===== config.mk =====
export PLATFORM = ihp-sg13g2
export DESIGN_NAME = input_register_fifo
export DESIGN_NICKNAME = d
export VERILOG_FILES = /design/src/rtl/input_register_fifo.sv
export SDC_FILE = /design/constraint.sdc
export NUM_CORES = 1
export LEC_CHECK = 0
export ABC_CLOCK_PERIOD_IN_PS = 3900
export BUFFER_PORTS_ARGS = -buffer_cell sg13g2_buf_2
export CAP_MARGIN = 20
export CORE_MARGIN = 22
export CORE_UTILIZATION = 34
export CTS_CLUSTER_DIAMETER = 120
export DETAILED_ROUTE_END_ITERATION = 8
export GPL_TIMING_DRIVEN = 0
export PLACE_DENSITY = 0.62
export SETUP_SLACK_MARGIN = 0.2
export SYNTH_ARGS = -nofsm -noshare
export SYNTH_HDL_FRONTEND = slang
export SYNTH_SLANG_ARGS = --single-unit

===== constraint.sdc =====
create_clock -name clk -period 3.9 [get_ports clk]
set_input_delay 0.585 -clock clk [delete_from_list [all_inputs] [get_ports clk]]
set_output_delay 0.585 -clock clk [all_outputs]
set_load 0.03 [all_outputs]

===== src/rtl/input_register_fifo.sv =====
// First-word-fall-through FIFO with valid/ready on both sides, synchronous clear and
// occupancy/full/empty status. Replaces the single-stage input register at DP/SMAC boundaries.
module input_register_fifo #(
  parameter int unsigned M = 16,
  parameter int unsigned D = 4,
  localparam int unsigned AW = $clog2(D)
) (
  input  logic          clk,
  input  logic          rst_n,
  input  logic          cl_en,
  input  logic          in_valid,
  output logic          in_ready,
  input  logic [M-1:0]  in_data,
  output logic          out_valid,
  input  logic          out_ready,
  output logic [M-1:0]  out_data,
  output logic [AW:0]   count,
  output logic          full,
  output logic          empty
);

  localparam logic [AW:0] DepthCnt = (AW + 1)'(D);

  logic [M-1:0]  mem_q [D];
  logic [M-1:0]  mem_d [D];
  logic [AW-1:0] wr_ptr_q, wr_ptr_d;
  logic [AW-1:0] rd_ptr_q, rd_ptr_d;
  logic [AW:0]   cnt_q, cnt_d;
  logic          push, pop;

  assign full      = (cnt_q == DepthCnt);
  assign empty     = (cnt_q == '0);
  assign count     = cnt_q;
  // No ready pass-through: a pop in the same cycle does not free a full buffer for a push.
  assign in_ready  = rst_n & ~full & ~cl_en;
  assign out_valid = ~empty & ~cl_en;
  assign out_data  = empty ? '0 : mem_q[rd_ptr_q];

  assign push = in_valid & in_ready;
  assign pop  = out_valid & out_ready;

  always_comb begin
    mem_d    = mem_q;
    wr_ptr_d = wr_ptr_q;
    rd_ptr_d = rd_ptr_q;
    cnt_d    = cnt_q;
    if (cl_en) begin
      wr_ptr_d = '0;
      rd_ptr_d = '0;
      cnt_d    = '0;
    end else begin
      if (push) begin
        mem_d[wr_ptr_q] = in_data;
        wr_ptr_d        = wr_ptr_q + 1'b1;
      end
      if (pop) begin
        rd_ptr_d = rd_ptr_q + 1'b1;
      end
      if (push && !pop) begin
        cnt_d = cnt_q + 1'b1;
      end else if (pop && !push) begin
        cnt_d = cnt_q - 1'b1;
      end
    end
  end

  always_ff @(posedge clk or negedge rst_n) begin
    if (!rst_n) begin
      wr_ptr_q <= '0;
      rd_ptr_q <= '0;
      cnt_q    <= '0;
    end else begin
      wr_ptr_q <= wr_ptr_d;
      rd_ptr_q <= rd_ptr_d;
      cnt_q    <= cnt_d;
    end
  end

  // Storage needs no reset; stale words are masked by empty.
  always_ff @(posedge clk) begin
    mem_q <= mem_d;
  end

endmodule


### Word-level counts from Yosys, hierarchy flattened

Cells that the tools add are included.

| word-level totals | value |
|---|---|
| bits of input ports | 21 |
| word-level logic and storage cells | 49 |
| output and inout bits | 23 |
| register bits after elaboration | 71 |

| cells by class | value |
|---|---|
| magnitude comparators | 3 |
| reductions and logical operators | 10 |
| add/sub/neg operators | 4 |
| equality and inequality tests | 1 |
| multiplexer cells | 14 |
| bitwise gates (word level) | 10 |

Operators with widths:

| kind | count |
|---|---|
| $bwmux 64 | 1 |
| $mux 16 | 4 |
| $bmux 16 s2 | 1 |
| $demux 16 s2 | 1 |
| $mux 3 | 3 |
| $mux 2 | 4 |
| $ge 3x3->1 const B | 2 |
| $not 2->3 | 2 |
| $and 1x1->1 | 5 |
| $add 2x1->2 const B | 2 |
| $reduce_bool 2->1 | 2 |
| $add 3x1->3 const B | 1 |
| $eq 3x3->1 const B | 1 |
| $logic_and 1x1->1 | 3 |
| $logic_not 3->1 | 1 |
| $lt 3x1->1 const B | 1 |
| $not 1->1 | 3 |
| $reduce_bool 3->1 | 1 |
| $sub 3x1->3 const B | 1 |
| $logic_not 1->1 | 2 |
| $reduce_and 2->1 | 1 |

### Longest topological paths before layout

Gate-level depths: netlist of the first run.

| logic depth | value |
|---|---|
| word-level depth | 10 |
| depth in mapped cells | 7 |
| mapped depth without buffers | 4 |

### Worst setup path before layout of the first run

Ideal clock, no wire load.

| timing | value |
|---|---|
| kind | register -> output |
| start | reg cnt_q[0], in the netlist count[0] |
| end | out out_valid |
| data arrival time | 1.072 ns |
| path slack | 2.243 ns |
| stages on the path, launching flop included | 5 |
| data required time | 3.315 ns |
| buffers on the path | 2 |
| cells stage by stage | dfrbpq_1 > nor3_1 > buf_1 > buf_1 > nor2_1 |

| between the ends | value |
|---|---|
| cells in the longest elaborated chain, start to end | 3 |

RTL lines:

| what | line | source |
|---|---|---|
| start: declaration | 28 | `logic [AW:0] cnt_q, cnt_d;` |
| start signal: assignment | 75 | `cnt_q <= cnt_d;` |
| $logic_not 3->1 | 32 | `assign empty = (cnt_q == '0);` |
| net empty | 19 | `output logic empty` |
| $not 1->1 | 36 | `assign out_valid = ~empty & ~cl_en;` |
| $and 1x1->1 | 36 |  |
| end: declaration | 14 | `output logic out_valid,` |

The timed path passes the listed nets, and every way through them passes these cells.

### Worst setup path after layout of the first run

| timing | value |
|---|---|
| start | reg rd_ptr_q[0] |
| end | out out_data[7] |

| between the ends | value |
|---|---|
| cells in the longest elaborated chain, start to end | 5 |

RTL lines:

| what | line | source |
|---|---|---|
| start: declaration | 27 | `logic [AW-1:0] rd_ptr_q, rd_ptr_d;` |
| start signal: assignment | 74 | `rd_ptr_q <= rd_ptr_d;` |
| $not 2->3 (implied by the code) | 37 | `assign out_data = empty ? '0 : mem_q[rd_ptr_q];` |
| $bmux 16 s2 | 37 |  |
| $mux 16 (implied by the code) (2 in series) | 37 |  |
| $mux 16 | 37 |  |
| end: declaration | 16 | `output logic [M-1:0] out_data,` |

Every way passes these cells. The select of a mux whose other input is x is not followed.

==> tab_implementation.tex, run 1 <==
\begin{tabular}{lr}
\hline
Metric & Value \\
\hline
\multicolumn{2}{l}{\textbf{Die}} \\
\quad Standard cell core area & 17600 sq um \\
\quad Die area & 31400 sq um \\
\quad Initial Util & 0.342 \\
\quad Vertical extent of the die & 177 um \\
\quad Count of inserted tapcells & 0 \\
\quad Std-Cell Rows & 35 \\
\quad Chip Width & 177 um \\
\quad I/O pin count & 44 \\
\multicolumn{2}{l}{\textbf{Worst setup path}} \\
\quad Data arrival at the endpoint of the critical path & 2.02 ns \\
\quad Delay of the slowest cell on the worst path & 0.37 ns \\
\quad Type of destination of the critical path & output pin \\
\quad Slowest cell on the critical path & sg13g2\_buf\_1 \\
\quad WP data required & 3.31 ns \\
\quad Maximum fanout along the worst path & 8 \\
\quad List of cells traversed by the critical path & buf\_2, buf\_1, buf\_2, buf\_1, mux4\_1, nor2b\_1, buf\_2 \\
\quad Critical path startpoint category & flop \\
\quad Critical path class & flop to output pin \\
\quad Most frequent cell on the critical path & sg13g2\_buf\_2 \\
\multicolumn{2}{l}{\textbf{Placement}} \\
\quad Port bufs & 42 \\
\quad Placed cells & 340 \\
\quad Weighted congestion at the end of routability-driven global placement & 0.491 \\
\quad Total half-perimeter wirelength after legalization and detailed placement & 7600 um \\
\multicolumn{2}{l}{\textbf{Status}} \\
\quad Run status & finished with violations \\
\quad Violations in the final reports & fanout limit \\
\multicolumn{2}{l}{\textbf{Route}} \\
\quad Length of the first detailed-routing pass in iterations & 4 \\
\quad Number of nets still failing antenna checks after routing & 0 \\
\quad DRC viols & 0 \\
\quad Routed wire length & 10300 um \\
\quad Violation count after the first detailed-route iteration & 54 \\
\quad Total number of vias & 2004 \\
\quad DR WL/cell & 28.1 um \\
\quad Mean number of vias per cell & 5.48 \\
\multicolumn{2}{l}{\textbf{Logic synthesis}} \\
\quad Synth top area share & 0.578 \\
\quad Post-synth top area cell & sg13g2\_dfrbpq\_1 \\
\quad Flop and latch count out of synthesis & 71 \\
\quad Leading post-synthesis cells by cell area & sg13g2\_dfrbpq\_1, sg13g2\_mux2\_1, sg13g2\_mux4\_1, sg13g2\_nor2b\_1, sg13g2\_mux2\_2 \\
\quad Number of library cell types mapped by synthesis & 30 \\
\quad Post-synthesis average cell area & 27.0 sq um \\
\quad Synth Cell Area & 6020 sq um \\
\quad Yosys synthesis warning count & 1 \\
\quad Sequential area share after synthesis & 0.578 \\
\quad Post-Synthesis Cells & 223 \\
\multicolumn{2}{l}{\textbf{Clock tree}} \\
\quad Clock insertion delay at the later pin of the skew report & 0.33 ns \\
\quad TritonCTS clock tree & done \\
\quad Buffer count from post-CTS setup fixing & 0 \\
\quad Clock transition at path regs & 0.03 ns \\
\quad Maximum count of clock buffers along a single path & 2 \\
\quad Number of clock sinks & 71 \\
\quad Quantity of gates resized following cts & 0 \\
\quad Hold\_buf cts & 0 \\
\quad CTS buffer count & 17 \\
\quad H-tree depth & 4 \\
\quad Cell at the root of the clock tree & sg13g2\_buf\_4 \\
\multicolumn{2}{l}{\textbf{Job}} \\
\quad Number of maximum-capacitance violations & 0 \\
\multicolumn{2}{l}{\textbf{Power}} \\
\quad Worst supply voltage drop on vdd & 0.00459 V \\
\quad Total Power & 1.79 mW \\
\quad P per Cell Area & 242 nW/um\^{}2 \\
\quad Leakage & 679 nW \\
\multicolumn{2}{l}{\textbf{GRT}} \\
\quad Via count of the first global-routing pass & 2220 \\
\quad GR Layer Usage Metal2 & 0.120 \\
\quad Antenna violations before repair & 0 \\
\quad Busiest layer in global routing & Metal2 \\
\quad Pin count of the biggest net entering global routing & 17 \\
\quad Overflow left after global routing & 0 \\
\quad Total GRT Usage & 0.0467 \\
\quad Wire length of the first global-routing pass & 15700 um \\
\quad GR Util Metal3 & 0.0726 \\
\quad Global-route Metal4 utilization & 0 \\
\multicolumn{2}{l}{\textbf{Timing}} \\
\quad Largest clock skew in the final design & 0.00422 ns \\
\quad Time the final worst path needs with I/O delays and setup & 2.61 ns \\
\quad Hold slack & 0.316 ns \\
\quad Number of endpoints failing setup at the final stage & 0 \\
\quad Upper clock frequency limit & 0.384 GHz \\
\quad Relative slew slack & 0.819 \\
\quad Setup tns final & 0 ns \\
\quad Number of max-fanout violations in the final report & 1 \\
\quad Final Hold Violating Endpoints & 0 \\
\quad Setup repair after global routing missed its margin & false \\
\quad Worst slew pin tran & 0.453 ns \\
\quad Share of the clock period used by the worst path & 0.668 \\
\quad Final number of max-transition violations & 0 \\
\multicolumn{2}{l}{\textbf{Layout}} \\
\quad Synthesis-to-finish area growth & 22.7\% \\
\quad Count of placed standard cells in the final layout, fillers left out & 366 \\
\quad Share of post-route cells with drive strength above 1 & 0.213 \\
\quad Antenna fix cells & 0 \\
\quad Most common cell after layout, fill and taps aside & sg13g2\_dfrbpq\_1 \\
\quad Final layout net count & 380 \\
\quad Leading cell types in the layout, fill and taps excluded & sg13g2\_dfrbpq\_1, sg13g2\_tiehi, sg13g2\_mux2\_1, sg13g2\_buf\_2 \\
\quad Core Util, Final & 0.420 \\
\quad Layout filler cell count & 1056 \\
\multicolumn{2}{l}{\textbf{Worst hold path}} \\
\quad Type of the most critical hold path & flop to flop \\
\hline
\end{tabular}
## Yosys cell counts, drive strengths merged
cell	count
a21o	1
a21oi	5
a221oi	1
and2	2
and4	1
buf	14
dfrbpq	71
inv	3
mux2	64
mux4	16
nand2	1
nand2b	1
nand3	2
nand3b	3
nor2	8
nor2b	17
nor3	3
nor4	1
o21ai	2
or3	1
tiehi	1
xnor2	4
xor2	1
## critical path, delay by kind of cell (launching register included)
| family | cells | cell delay, ns |
|---|---|---|
| buf+inv | 5 | 1.10 |
| mux | 1 | 0.33 |
| flops | 1 | 0.17 |
| simple gates | 1 | 0.08 |
## layer usage
| metal | wire length, um | up-vias |
|---|---|---|
| Metal1 | - | 1101 |
| Metal2 | 5810 | 890 |
| Metal3 | 4440 | 13 |
| Metal4 | 38 | 0 |
| Metal5 | 0 | - |
## flip-flops by register name (all words and copies together) (netlist names)
name and flops:
mem_q 64, wr_ptr_q 2, rd_ptr_q 2, count 3
## final cells by class
class / instances / area [sq um] / area share
sequential: 71 / 3480 / 0.471
multi-input combinational: 134 / 2330 / 0.315
timing repair buffer: 54 / 468 / 0.0634
tie: 64 / 464 / 0.0629
clock buffer: 17 / 392 / 0.0530
buffer: 14 / 192 / 0.0260
clock inverter: 9 / 49.0 / 0.00663
inverter: 3 / 16.3 / 0.00221
## where the power goes
part,internal (mW),total (mW),switching [mW]
Clock,0.316,0.516,0.199
Sequential,1.09,1.12,0.0263
Combinational,0.105,0.157,0.0523
Total,1.51,1.79,0.278
## worst paths after layout
path,startpoint,end,slack (ns),depth (start not counted)
hold reg to reg,mem_q[38],mem_q[38],0.32,1
min in group asynchronous,rst_n,count[2],0.43,1
hold / removal,mem_q[38],mem_q[38],0.32,1
max in group asynchronous,rst_n,wr_ptr_q[0],3.20,2
setup / recovery,rd_ptr_q[0],out_data[7],1.29,7
setup reg to reg,count[0],mem_q[48],2.22,6
## logic make-up after synthesis
logic type | Yosys count | synth area share
buffers and inverters | 17 | 0.0346
and+or+nand+nor | 40 | 0.0627
xor gates and xnor gates | 5 | 0.0121
DFF | 71 | 0.578
other | 1 | 0.00121
muxes | 80 | 0.296
AOI/OAI and AO/OA | 9 | 0.0160
## per-stage QoR
step / setup WS, ns / instance area, sq um
after floorplan: 2.24 / 6480
after detailed placement: 1.39 / 6950
final: 1.29 / 7390
after global placement: 1.87 / 6860
after CTS: 1.24 / 7390
after global routing: 1.15 / 7390
No activity file was read; power rests on OpenSTA's default activity.
==> inputs of run 2 (changes only) <==
--- a/config.mk
+++ b/config.mk
@@ -5,7 +5,7 @@
 export SDC_FILE = /design/constraint.sdc
 export NUM_CORES = 1
 export LEC_CHECK = 0
-export ABC_CLOCK_PERIOD_IN_PS = 3900
+export ABC_CLOCK_PERIOD_IN_PS = 2100
 export BUFFER_PORTS_ARGS = -buffer_cell sg13g2_buf_2
 export CAP_MARGIN = 20
 export CORE_MARGIN = 22
@@ -13,7 +13,7 @@
 export CTS_CLUSTER_DIAMETER = 120
 export DETAILED_ROUTE_END_ITERATION = 8
 export GPL_TIMING_DRIVEN = 0
-export PLACE_DENSITY = 0.62
+export PLACE_DENSITY = 0.64
 export SETUP_SLACK_MARGIN = 0.2
 export SYNTH_ARGS = -nofsm -noshare
 export SYNTH_HDL_FRONTEND = slang
==> constraint.sdc (replaced) <==
create_clock -name clk -period 2.1 [get_ports clk]
set_input_delay 0.315 -clock clk [delete_from_list [all_inputs] [get_ports clk]]
set_output_delay 0.315 -clock clk [all_outputs]
set_load 0.03 [all_outputs]
==> run 2 against run 1 <==
  * The run still ends with fanout limit unresolved
  * Clock-buffer cell count did not move
  * Register-to-register slack got worse by 1.7 ns
  * Combinational power increased by 89%
  * Sequential cell count did not move
  * Critical path depth is 1 lower
  * Worst setup slack got worse by 0.99 ns
  * Die area did not move
  * Critical endpoint is now out_data[6]
==> tab_implementation.tex, run 2 (synthesis gave the netlist of run 1 again) <==
\begin{tabular}{lr}
\hline
Metric & Value \\
\hline
\multicolumn{2}{l}{\textbf{Timing}} \\
\quad Largest clock skew in the final design & 0.00438 ns \\
\quad Final number of max-transition violations & 0 \\
\quad Number of endpoints failing setup at the final stage & 0 \\
\quad Share of the clock period used by the worst path & 0.855 \\
\quad Number of max-fanout violations in the final report & 1 \\
\quad Setup repair after global routing missed its margin & true \\
\quad Setup tns final & 0 ns \\
\quad Final Hold Violating Endpoints & 0 \\
\quad Relative slew slack & 0.884 \\
\quad Hold slack & 0.0973 ns \\
\quad Upper clock frequency limit & 0.557 GHz \\
\quad Time the final worst path needs with I/O delays and setup & 1.80 ns \\
\quad Smallest setup slack after layout & 0.304 ns \\
\quad Worst slew pin tran & 0.292 ns \\
\multicolumn{2}{l}{\textbf{Worst setup path}} \\
\quad WP data required & 1.78 ns \\
\quad Type of destination of the critical path & output pin \\
\quad List of cells traversed by the critical path & buf\_1, buf\_1, buf\_2, mux4\_1, nor2b\_1, buf\_2 \\
\quad Critical path class & flop to output pin \\
\quad Slowest cell on the critical path & sg13g2\_buf\_1 \\
\quad Delay of the slowest cell on the worst path & 0.22 ns \\
\quad Data arrival at the endpoint of the critical path & 1.48 ns \\
\quad Maximum fanout along the worst path & 8 \\
\quad Critical path startpoint category & flop \\
\multicolumn{2}{l}{\textbf{Clock tree}} \\
\quad Cell at the root of the clock tree & sg13g2\_buf\_4 \\
\quad TritonCTS clock tree & done \\
\quad Hold\_buf cts & 0 \\
\quad Number of clock sinks & 71 \\
\quad Clock transition at path regs & 0.03 ns \\
\quad Maximum count of clock buffers along a single path & 2 \\
\quad H-tree depth & 4 \\
\quad Clock insertion delay at the later pin of the skew report & 0.33 ns \\
\quad CTS buffer count & 17 \\
\multicolumn{2}{l}{\textbf{Layout}} \\
\quad Core Util, Final & 0.423 \\
\quad Register with the highest flop count & mem\_q \\
\quad Flip-flop count of the largest register, all copies and words added & 64 \\
\quad Final layout net count & 381 \\
\quad Count of placed standard cells in the final layout, fillers left out & 367 \\
\quad Area of all placed cells without fillers & 7440 sq um \\
\quad Leading cell types in the layout, fill and taps excluded & sg13g2\_dfrbpq\_1, sg13g2\_tiehi, sg13g2\_mux2\_1, sg13g2\_buf\_2, sg13g2\_buf\_8 \\
\quad Share of post-route cells with drive strength above 1 & 0.232 \\
\quad Antenna fix cells & 0 \\
\quad Most common cell after layout, fill and taps aside & sg13g2\_dfrbpq\_1 \\
\quad Synthesis-to-finish area growth & 23.6\% \\
\multicolumn{2}{l}{\textbf{GRT}} \\
\quad Overflow left after global routing & 0 \\
\quad Pin count of the biggest net entering global routing & 17 \\
\quad Via count of the first global-routing pass & 2158 \\
\quad Total GRT Usage & 0.0455 \\
\quad Antenna violations before repair & 0 \\
\quad Wire length of the first global-routing pass & 15300 um \\
\multicolumn{2}{l}{\textbf{Worst hold path}} \\
\quad Type of the most critical hold path & input port to flop \\
\multicolumn{2}{l}{\textbf{Route}} \\
\quad Routed wire length & 10000 um \\
\quad DRC viols & 0 \\
\quad Length of the first detailed-routing pass in iterations & 4 \\
\quad DR WL/cell & 27.3 um \\
\quad Total number of vias & 1956 \\
\quad Metal3 routed WL & 4250 um \\
\quad Violation count after the first detailed-route iteration & 99 \\
\quad Highest routing layer actually used & Metal4 \\
\quad WL Metal4 & 58 um \\
\quad Metal2 routed wirelength after detailed routing & 5720 um \\
\quad Mean number of vias per cell & 5.33 \\
\quad Number of nets still failing antenna checks after routing & 0 \\
\multicolumn{2}{l}{\textbf{Die}} \\
\quad Die area & 31400 sq um \\
\quad Initial Util & 0.342 \\
\quad Chip Width & 177 um \\
\quad Vertical extent of the die & 177 um \\
\quad Std-Cell Rows & 35 \\
\quad Count of inserted tapcells & 0 \\
\quad Standard cell core area & 17600 sq um \\
\quad I/O pin count & 44 \\
\multicolumn{2}{l}{\textbf{Placement}} \\
\quad Placed cells & 340 \\
\quad Placed inst area & 6950 sq um \\
\quad Weighted congestion at the end of routability-driven global placement & 0.496 \\
\quad Port bufs & 42 \\
\quad Post-placement setup slack & -0.107 ns \\
\quad Total half-perimeter wirelength after legalization and detailed placement & 7520 um \\
\multicolumn{2}{l}{\textbf{Job}} \\
\quad Number of maximum-capacitance violations & 0 \\
\multicolumn{2}{l}{\textbf{Power}} \\
\quad Worst supply voltage drop on vdd & 0.00207 V \\
\quad Total Power & 3.33 mW \\
\quad P per Cell Area & 448 nW/um\^{}2 \\
\quad Leakage & 679 nW \\
\multicolumn{2}{l}{\textbf{Status}} \\
\quad Violations in the final reports & fanout limit \\
\quad Run status & finished with violations \\
\hline
\end{tabular}
[run 2: changes by cell type in the layout (fill, tap and decap cells not counted), sizes merged]
cell	before	now
buf	85	86
[run 2: final cells by class]
cell class,count,area [sq um]
inverters,3,16.3
repair buffers,55,515
flip-flops and latches,71,3480
tie cells,64,464
clock buffers,17,392
fillers,1041,10100
clock inverters,9,49.0
multi-input cells,134,2340
plain buffers,14,194
[run 2: power breakdown]
| part | switching (mW) | internal (mW) |
|---|---|---|
| clock | 0.376 | 0.587 |
| combinational | 0.0981 | 0.197 |
| sequential | 0.0477 | 2.03 |
| total | 0.521 | 2.81 |
[run 2: what timing repair did]
item,CTS,global route
gates resized for setup,9,3
pin swaps,0,1
setup buffers,0,1
setup endpoints to repair,9,17
[run 2: critical path, delay by kind of cell, from the launching register on]
family	cells	cell delay [ns]
buffers and inverters	4	0.74
muxes	1	0.13
and+or+nand+nor	1	0.12
DFF	1	0.17
[run 2: path summary, 6_finish.rpt]
check | startpoint | endpoint | slack (ns) | depth (start not counted)
max | rd_ptr_q[1] | out_data[6] | 0.30 | 6
min | cl_en | count[0] | 0.1 | 2
max reg2reg | count[0] | mem_q[5] | 0.57 | 7
min reg2reg | mem_q[3] | mem_q[3] | 0.32 | 1
max in group asynchronous | rst_n | wr_ptr_q[0] | 1.67 | 2
min in group asynchronous | rst_n | count[2] | 0.15 | 1
[run 2: per-layer routing]
metal,up-vias,global-route usage
Metal3,10,0.0693
Metal1,1100,-
Metal4,0,0
Metal5,-,0
Metal2,846,0.119
==> inputs of run 3 (changes only) <==
--- a/config.mk
+++ b/config.mk
@@ -9,11 +9,11 @@
 export BUFFER_PORTS_ARGS = -buffer_cell sg13g2_buf_2
 export CAP_MARGIN = 20
 export CORE_MARGIN = 22
-export CORE_UTILIZATION = 34
+export CORE_UTILIZATION = 45
 export CTS_CLUSTER_DIAMETER = 120
 export DETAILED_ROUTE_END_ITERATION = 8
 export GPL_TIMING_DRIVEN = 0
-export PLACE_DENSITY = 0.64
+export PLACE_DENSITY = 0.79
 export SETUP_SLACK_MARGIN = 0.2
 export SYNTH_ARGS = -nofsm -noshare
 export SYNTH_HDL_FRONTEND = slang
==> run 3 against run 2 <==
  * The run still ends with fanout limit unresolved
  * Worst setup slack got worse by 0.030 ns
  * Cell area about the same
  * Wire length down 1.1%
  * Global-route usage grew 0.95 points
  * Power shrank 0.39%
  * Die area fell by 19%
  * Non-clock buffer count is the same
  * Clock power fell by 2%
  * Sequential share of layout area about the same
  * Utilization increased by 15 points
  * Combinational power barely moved
  * Maximum frequency decreased by 1.7%
  * Critical path type unchanged
==> tab_implementation.tex, run 3 (synthesis gave the netlist of run 1 again) <==
\begin{tabular}{lr}
\hline
Metric & Value \\
\hline
\multicolumn{2}{l}{\textbf{Route}} \\
\quad Number of nets still failing antenna checks after routing & 0 \\
\quad Violation count after the first detailed-route iteration & 73 \\
\quad DRC viols & 0 \\
\quad Length of the first detailed-routing pass in iterations & 4 \\
\quad DR WL/cell & 27.0 um \\
\quad Routed wire length & 9930 um \\
\quad Total number of vias & 2026 \\
\quad Mean number of vias per cell & 5.52 \\
\multicolumn{2}{l}{\textbf{Timing}} \\
\quad Share of the clock period used by the worst path & 0.870 \\
\quad Hold slack & 0.0986 ns \\
\quad Smallest setup slack after layout & 0.274 ns \\
\quad Relative slew slack & 0.890 \\
\quad Upper clock frequency limit & 0.548 GHz \\
\quad Worst slew pin tran & 0.276 ns \\
\quad Time the final worst path needs with I/O delays and setup & 1.83 ns \\
\quad Largest clock skew in the final design & 0.00468 ns \\
\quad Setup repair after global routing missed its margin & true \\
\quad Number of max-fanout violations in the final report & 1 \\
\quad Final number of max-transition violations & 0 \\
\quad Number of endpoints failing setup at the final stage & 0 \\
\quad Setup tns final & 0 ns \\
\quad Final Hold Violating Endpoints & 0 \\
\multicolumn{2}{l}{\textbf{Status}} \\
\quad Run status & finished with violations \\
\quad Violations in the final reports & fanout limit \\
\multicolumn{2}{l}{\textbf{Layout}} \\
\quad Leading cell types in the layout, fill and taps excluded & sg13g2\_dfrbpq\_1, sg13g2\_tiehi, sg13g2\_mux2\_1, sg13g2\_buf\_2 \\
\quad Most common cell after layout, fill and taps aside & sg13g2\_dfrbpq\_1 \\
\quad Synthesis-to-finish area growth & 23.5\% \\
\quad Final layout net count & 381 \\
\quad Flip-flop count of the largest register, all copies and words added & 64 \\
\quad Register with the highest flop count & mem\_q \\
\quad Count of placed standard cells in the final layout, fillers left out & 367 \\
\quad Antenna fix cells & 0 \\
\quad Core Util, Final & 0.569 \\
\quad Area of all placed cells without fillers & 7440 sq um \\
\quad Share of post-route cells with drive strength above 1 & 0.237 \\
\multicolumn{2}{l}{\textbf{Clock tree}} \\
\quad Clock transition at path regs & 0.03 ns \\
\quad Maximum count of clock buffers along a single path & 2 \\
\quad Cell at the root of the clock tree & sg13g2\_buf\_4 \\
\quad TritonCTS clock tree & done \\
\quad H-tree depth & 4 \\
\quad CTS buffer count & 17 \\
\quad Clock insertion delay at the later pin of the skew report & 0.33 ns \\
\quad Number of clock sinks & 71 \\
\multicolumn{2}{l}{\textbf{GRT}} \\
\quad Overflow left after global routing & 0 \\
\quad Via count of the first global-routing pass & 2268 \\
\quad Pin count of the biggest net entering global routing & 17 \\
\quad Total GRT Usage & 0.0550 \\
\quad Antenna violations before repair & 0 \\
\quad Wire length of the first global-routing pass & 15500 um \\
\multicolumn{2}{l}{\textbf{Worst setup path}} \\
\quad WP data required & 1.78 ns \\
\quad Worst setup slack for register-to-register paths & 0.59 ns \\
\quad Type of destination of the critical path & output pin \\
\quad Critical path class & flop to output pin \\
\quad Critical path startpoint category & flop \\
\quad Maximum fanout along the worst path & 8 \\
\quad Data arrival at the endpoint of the critical path & 1.51 ns \\
\multicolumn{2}{l}{\textbf{Power}} \\
\quad Leakage & 398 nW \\
\quad P per Cell Area & 446 nW/um\^{}2 \\
\quad Worst supply voltage drop on vdd & 0.00404 V \\
\quad Total Power & 3.32 mW \\
\multicolumn{2}{l}{\textbf{Die}} \\
\quad Initial Util & 0.461 \\
\quad Chip Width & 160 um \\
\quad Count of inserted tapcells & 0 \\
\quad I/O pin count & 44 \\
\quad Std-Cell Rows & 30 \\
\quad Die area & 25500 sq um \\
\quad Standard cell core area & 13100 sq um \\
\quad Vertical extent of the die & 160 um \\
\multicolumn{2}{l}{\textbf{Placement}} \\
\quad Placed cells & 340 \\
\quad Port bufs & 42 \\
\quad Total half-perimeter wirelength after legalization and detailed placement & 7370 um \\
\quad Placed inst area & 6950 sq um \\
\quad Weighted congestion at the end of routability-driven global placement & 0.517 \\
\quad Post-placement setup slack & -0.111 ns \\
\multicolumn{2}{l}{\textbf{Job}} \\
\quad Number of maximum-capacitance violations & 0 \\
\multicolumn{2}{l}{\textbf{Worst hold path}} \\
\quad Type of the most critical hold path & input port to flop \\
\hline
\end{tabular}
[run 3: routing by layer]
metal	global-route usage	wire length (um)	share of wire	vias to the layer above
Metal5	0	0	0	-
Metal4	0	12	0.0012	0
Metal3	0.0874	4290	0.43	8
Metal2	0.139	5620	0.57	913
Metal1	-	-	-	1105
[run 3: area by class of cell]
type	count	area [sq um]
Tie cell	64	464
Buffer	14	198
Clock buffer	17	392
Clock inverter	9	49.0
Fill cell	682	5620
Multi-Input combinational cell	134	2340
Inverter	3	16.3
Timing Repair Buffer	55	506
Sequential cell	71	3480
[run 3: path summary, 6_finish.rpt]
check | from | cells after the start | end
setup / recovery | rd_ptr_q[0] | 7 | out_data[6]
hold / removal | cl_en | 2 | count[1]
setup reg to reg | count[0] | 7 | mem_q[13]
hold reg to reg | mem_q[48] | 1 | mem_q[48]
max in group asynchronous | rst_n | 2 | wr_ptr_q[0]
min in group asynchronous | rst_n | 1 | count[2]
[run 3: what timing repair did]
item | CTS | global route
resized for setup | 10 | 3
pin swaps | 0 | 1
hold buffers | 0 | 0
setup buffers | 0 | 1
setup endpoints to repair | 10 | 17
hold endpoints to repair | 0 | 0
cloned | 0 | 0
[run 3: power by group]
| group | total [mW] | switching, mW | internal, mW |
|---|---|---|---|
| clock | 0.947 | 0.361 | 0.586 |
| sequential | 2.08 | 0.0494 | 2.03 |
| combinational | 0.296 | 0.0990 | 0.197 |
[run 3: critical path: stages, from the launching register on]
cell and delay (ns):
sg13g2_dfrbpq_1 0.18, sg13g2_buf_2 0.09, sg13g2_buf_4 0.16, sg13g2_buf_2 0.13, sg13g2_buf_4 0.17, sg13g2_mux4_1 0.26
sg13g2_nor2b_1 0.09, sg13g2_buf_2 0.11
